`src/rtl/uart_tx_arbiter.sv`:
```
// Round-robin arbiter feeding one UART transmitter from four byte requesters.
// Optional UART_ARB_LOCK_EN adds req_lock so an owner can keep the transmitter for back-to-back bytes.
module uart_tx_arbiter #(
    parameter int unsigned GAP_CYCLES = 16
) (
    input  logic        CLOCK_50,
    input  logic        RESET_N,
    input  logic [3:0]  req_valid,
    input  logic [31:0] req_data,
    output logic [3:0]  req_ready,
    output logic [7:0]  tx_data,
    output logic        tx_start,
    input  logic        tx_busy,
    output logic [1:0]  grant_id,
    output logic        arb_idle
`ifdef UART_ARB_LOCK_EN
    ,
    input  logic [3:0]  req_lock
`endif
);

    localparam int unsigned NREQ  = 4;
    localparam int unsigned CNT_W = (GAP_CYCLES == 0) ? 1 : $clog2(GAP_CYCLES + 1);

    typedef enum logic [2:0] {
        ST_IDLE,
        ST_ISSUE,
        ST_WAIT_BUSY,
        ST_WAIT_DONE,
        ST_GAP
    } state_t;

    state_t             r_state;
    state_t             w_state_nxt;
    logic [1:0]         r_last_grant;
    logic [CNT_W-1:0]   r_gap_cnt;
    logic               r_lock_hold;

    logic               w_rr_found;
    logic [1:0]         w_rr_winner;
    logic [1:0]         w_winner;
    logic               w_lock_sel;
    logic               w_lock_cap;
    logic               w_grant;
    logic               w_to_idle;

    logic [3:0]         w_ready_nxt;
    logic [7:0]         w_data_nxt;
    logic               w_start_nxt;
    logic [1:0]         w_gid_nxt;
    logic [1:0]         w_last_nxt;
    logic [CNT_W-1:0]   w_cnt_nxt;
    logic               w_lock_nxt;

`ifdef UART_ARB_LOCK_EN
    assign w_lock_cap = req_lock[r_grant_id_c()] & req_valid[r_grant_id_c()];
    function automatic logic [1:0] r_grant_id_c();
        return grant_id;
    endfunction
`else
    assign w_lock_cap = 1'b0;
`endif

    // First valid requester searching upward from the one after the last grant
    always_comb begin
        w_rr_found  = 1'b0;
        w_rr_winner = r_last_grant;
        for (int unsigned k = 1; k <= NREQ; k++) begin
            if (!w_rr_found && req_valid[2'(r_last_grant + 2'(k))]) begin
                w_rr_found  = 1'b1;
                w_rr_winner = 2'(r_last_grant + 2'(k));
            end
        end
    end

    assign w_lock_sel = r_lock_hold & req_valid[grant_id];
    assign w_winner   = w_lock_sel ? grant_id : w_rr_winner;
    assign w_grant    = (r_state == ST_IDLE) && (|req_valid) && !tx_busy;
    assign w_to_idle  = (r_state != ST_IDLE) && (w_state_nxt == ST_IDLE);

    always_ff @(posedge CLOCK_50 or negedge RESET_N) begin
        if (!RESET_N) r_state <= ST_IDLE;
        else          r_state <= w_state_nxt;
    end

    always_comb begin
        w_state_nxt = r_state;
        case (r_state)
            ST_IDLE:      if (w_grant) w_state_nxt = ST_ISSUE;
            ST_ISSUE:     w_state_nxt = ST_WAIT_BUSY;
            ST_WAIT_BUSY: if (tx_busy) w_state_nxt = ST_WAIT_DONE;
            ST_WAIT_DONE: if (!tx_busy) w_state_nxt = (GAP_CYCLES > 0) ? ST_GAP : ST_IDLE;
            ST_GAP:       if (r_gap_cnt == CNT_W'(GAP_CYCLES - 1)) w_state_nxt = ST_IDLE;
            default:      w_state_nxt = ST_IDLE;
        endcase
    end

    always_comb begin
        w_ready_nxt = 4'b0000;
        w_start_nxt = 1'b0;
        w_data_nxt  = tx_data;
        w_gid_nxt   = grant_id;
        w_last_nxt  = r_last_grant;
        w_cnt_nxt   = r_gap_cnt;
        w_lock_nxt  = r_lock_hold;
        case (r_state)
            ST_IDLE: begin
                if (w_grant) begin
                    w_ready_nxt = 4'b0001 << w_winner;
                    w_data_nxt  = req_data[{w_winner, 3'b000} +: 8];
                    w_gid_nxt   = w_winner;
                    w_lock_nxt  = 1'b0;
                    // A locked re-grant leaves the rotation pointer where it was
                    if (!w_lock_sel) w_last_nxt = w_winner;
                end
            end
            ST_ISSUE:     w_start_nxt = 1'b1;
            ST_GAP:       w_cnt_nxt   = r_gap_cnt + CNT_W'(1);
            default: ;
        endcase
        if (w_state_nxt == ST_GAP && r_state != ST_GAP) w_cnt_nxt = '0;
        if (w_to_idle) begin
            w_cnt_nxt  = '0;
            w_lock_nxt = w_lock_cap;
        end
    end

    always_ff @(posedge CLOCK_50 or negedge RESET_N) begin
        if (!RESET_N) begin
            req_ready    <= 4'b0000;
            tx_start     <= 1'b0;
            tx_data      <= 8'h00;
            grant_id     <= 2'd0;
            arb_idle     <= 1'b1;
            r_last_grant <= 2'd3;
            r_gap_cnt    <= '0;
            r_lock_hold  <= 1'b0;
        end else begin
            req_ready    <= w_ready_nxt;
            tx_start     <= w_start_nxt;
            tx_data      <= w_data_nxt;
            grant_id     <= w_gid_nxt;
            arb_idle     <= (w_state_nxt == ST_IDLE);
            r_last_grant <= w_last_nxt;
            r_gap_cnt    <= w_cnt_nxt;
            r_lock_hold  <= w_lock_nxt;
        end
    end

endmodule

```
`config.mk`:
```
export PLATFORM = ihp-sg13g2
export DESIGN_NAME = uart_tx_arbiter
export DESIGN_NICKNAME = d
export VERILOG_FILES = /design/src/rtl/uart_tx_arbiter.sv
export SDC_FILE = /design/constraint.sdc
export NUM_CORES = 1
export LEC_CHECK = 0
export BUFFER_PORTS_ARGS = -buffer_cell sg13g2_buf_2
export CORE_UTILIZATION = 26
export DETAILED_ROUTE_END_ITERATION = 8
export PLACE_DENSITY = 0.43
export SLEW_MARGIN = 20
export SYNTH_ARGS = -nofsm -noshare
export SYNTH_HDL_FRONTEND = slang
export SYNTH_SLANG_ARGS = --single-unit
```
`constraint.sdc`:
```
create_clock -name CLOCK_50 -period 2.8 [get_ports CLOCK_50]
set_input_delay 0.14 -clock CLOCK_50 [delete_from_list [all_inputs] [get_ports CLOCK_50]]
set_output_delay 0.14 -clock CLOCK_50 [all_outputs]
set_load 0.03 [all_outputs]
```
==> impl_metrics.tcl <==
set metrics [dict create \
    outcome "finished clean" \
    dieArea_mm2 0.0184 \
    period_share_pct 52.1 \
    dpl_cell_area_mm2 0.00310 \
    synth_comb_area_leader "compound AO/OA/AOI/OAI gates" \
    worstSetupStartpointType "flip-flop" \
    syn_inst 163 \
    tap_cells 0 \
    cap_violations 0 \
    place_inst 221 \
    drtIter0Drc 68 \
    hpwlAfterDp_um 4840 \
    synth_top_cell_by_area "dfrbpq_1" \
    num_rows 26 \
    cp.required_ns 2.86 \
    die_h_um 136 \
    p_int_mw 0.965 \
    syn_area_mm2 0.00264 \
    slew-limit-headroom_pct 86.2 \
    cts-root-buf "buf_4" \
    ant_nets 0 \
    clock_power_share_pct 11.2 \
    clockBufferDepth 2 \
    worstSetupPathType "reg -> reg" \
    cpLargestDelayFamily "multiplexers" \
    worst_pin_slew_ns 0.347 \
    cts_resized 0 \
    slowest_delay_ns 0.26 \
    whs_path_depth 3 \
    seq_power_share_pct 53.0 \
    switching_power_mw 0.446 \
    synthXorXnorAreaFrac_pct 0 \
    antenna_found_initial 0 \
    path_buf_inv 2 \
    ys_top_cells_by_count "inv_1, dfrbpq_1, a221oi_1" \
    num_vias 1294 \
    sw_frac_of_total_pct 31.6 \
    fin_crit_ns 1.46 \
    wl_um 6040 \
    yosys.area_share.simple_pct 16.9 \
    drive_gt1_share_pct 26.8 \
    end_kind "flip-flop" \
    p_comb_share_pct 35.8 \
    clkSinkCount 26 \
    synthMostInstantiatedCell "inv_1" \
    grt_max_degree 9 \
    min-delay-start "tx_busy" \
    clk_pin_slew_worst_paths_ns 0.05 \
    routed_via_density 5.68 \
    p_leak_nw 427 \
    hold_ws_ns 0.143 \
    fin_cells 228 \
    grt-ovfl-total 0 \
    final_area_mm2 0.00319 \
    hold_end "r_state[0]$_DFF_PN0_" \
    cts_tree "built" \
    dr.pass1.iters 4 \
    fin_ws_ns 1.34 \
    cts-htree-levels 2 \
    ys_ff_latch 26 \
    synth_seq_area_share_pct 48.2 \
    slew_viol_final 0 \
    cellPowerDensity_mw_per_mm2 443 \
    grt_pass1_wl_um 9340 \
    r2r_cells 7 \
    io_buffers 54 \
    rsz0062_at_grt "no" \
    area_delta_synth_final_pct 20.6 \
    drv_fanout 0 \
    hp-class "in -> reg" \
    synth_cell_types 26 \
    synth_top_area_share_pct 48.2 \
    cts_buffers 5 \
    ys.flop_type "dfrbpq_1" \
    worstPathMaxFanout 7 \
    synth-compound-area-share_pct 17.4 \
    drc 0 \
    ios 55 \
    ir_worst_vdd_v 0.00426 \
    globalplace.congestion 0.573 \
    r2r_end "tx_data[7]$_DFFE_PN0P_" \
    yosys_warnings 1 \
    fin_skew_ns 0.00637 \
    setup_tns_ns 0 \
    grt_pass1_vias 1460 \
    reg2reg_from "r_last_grant[1]$_DFFE_PN1P_" \
    synth.area.top_cells "dfrbpq_1, a221oi_1, mux2_1" \
    arrival_ns 1.52 \
    syn-num-nets 202 \
    nets 267 \
    dpl_worst_slack_ns 1.31 \
    muxShareOfSynthArea_pct 6.87 \
    path_cells "mux2_1, nand2_2, nand3b_1, buf_1, buf_1, mux2_1, a221oi_1" \
    clk_latency_ns 0.20 \
    post_drt_wl_per_cell_um 26.5 \
    finalSetupViolations 0 \
    antenna_cells 0 \
    syn_area_per_cell_um2 16.2 \
    ff2ff_setup_slack_ns 1.34 \
    dieWidth_um 136 \
    core_area_mm2 0.00986 \
    start_util_pct 26.8 \
    cts_setup_buffers 0 \
    holdBufCountCts 0 \
    grt_usage_pct 4.64 \
    max_freq_mhz 686 \
    crit_slowest_cell "dfrbpq_1" \
    hold_violations 0 \
]
[power groups by stage]
stage               Clock, mW  Combinational (mW)  Sequential [mW]
floorplan                   0               0.316            0.812
global placement            0               0.518            0.758
detailed placement          0               0.515            0.755
CTS                     0.161               0.515            0.750
global route            0.175               0.560            0.762
finish                  0.158               0.505            0.748
[per-layer routing]
metal	up-vias	GRT usage, %	wire [um]
Metal1	707	-	-
Metal2	583	10.2	2970
Metal3	4	8.49	3050
Metal4	0	0	27
Metal5	-	0	0
[per-stage QoR]
stage / power, mW / util (%)
after detailed placement: 1.27 / 31.5
after CTS: 1.43 / 32.3
after global placement: 1.28 / 31.5
after floorplan: 1.13 / -
final: 1.41 / 32.3
after global routing: 1.50 / 32.3
[cell type report]
cell class	instances	area (um^2)
fill	678	6670
sequential	26	1270
multi-input combinational	99	1090
timing repair buffer	67	584
inverter	29	158
clock buffer	5	72.6
clock inverter	2	10.9
[registers in the layout, indices dropped and copies added, names as in the netlist]
name,count
req_ready,4
r_state,3
tx_data,8
r_last_grant,2
arb_idle,1
grant_id,2
tx_start,1
r_gap_cnt,5
[cell usage in the layout, fill, tap and decap left out, types with 5 or more instances in the layout]
| cell type | Yosys | routed |
|---|---|---|
| nand2_1 | 10 | 10 |
| a21oi_1 | 6 | 6 |
| nor2b_1 | 5 | 5 |
| nor2_1 | 7 | 7 |
| nand3_1 | 5 | 5 |
| inv_1 | 29 | 31 |
| o21ai_1 | 12 | 12 |
| a221oi_1 | 16 | 16 |
| buf_4 | 3 | 5 |
| buf_2 | 2 | 54 |
| dfrbpq_1 | 26 | 26 |
| buf_1 | 2 | 13 |
| mux2_1 | 10 | 10 |
| and2_1 | 10 | 10 |
[worst min-delay path: stages]
cell	delay, ns
buf_2	0.07
nand3_1	0.05
nand2_1	0.05
[worst max path at each step]
stage                                      from                endpoint  slack [ns]  depth (start not counted)
floorplan                  r_state[1]$_DFF_PN0_  tx_data[4]$_DFFE_PN0P_        1.69                          8
global placement    r_last_grant[0]$_DFFE_PN1P_  tx_data[7]$_DFFE_PN0P_        1.31                          7
detailed placement  r_last_grant[1]$_DFFE_PN1P_  tx_data[7]$_DFFE_PN0P_        1.31                          7
CTS                 r_last_grant[1]$_DFFE_PN1P_  tx_data[2]$_DFFE_PN0P_        1.32                          7
global route        r_last_grant[0]$_DFFE_PN1P_  tx_data[7]$_DFFE_PN0P_        1.18                          7
finish              r_last_grant[1]$_DFFE_PN1P_  tx_data[7]$_DFFE_PN0P_        1.34                          7
[kinds of logic after synthesis]
group | count (synthesis)
compound gates | 39
simple gates | 50
buf+inv | 38
mux | 10
flops | 26
(Power assumes the default switching activity.)
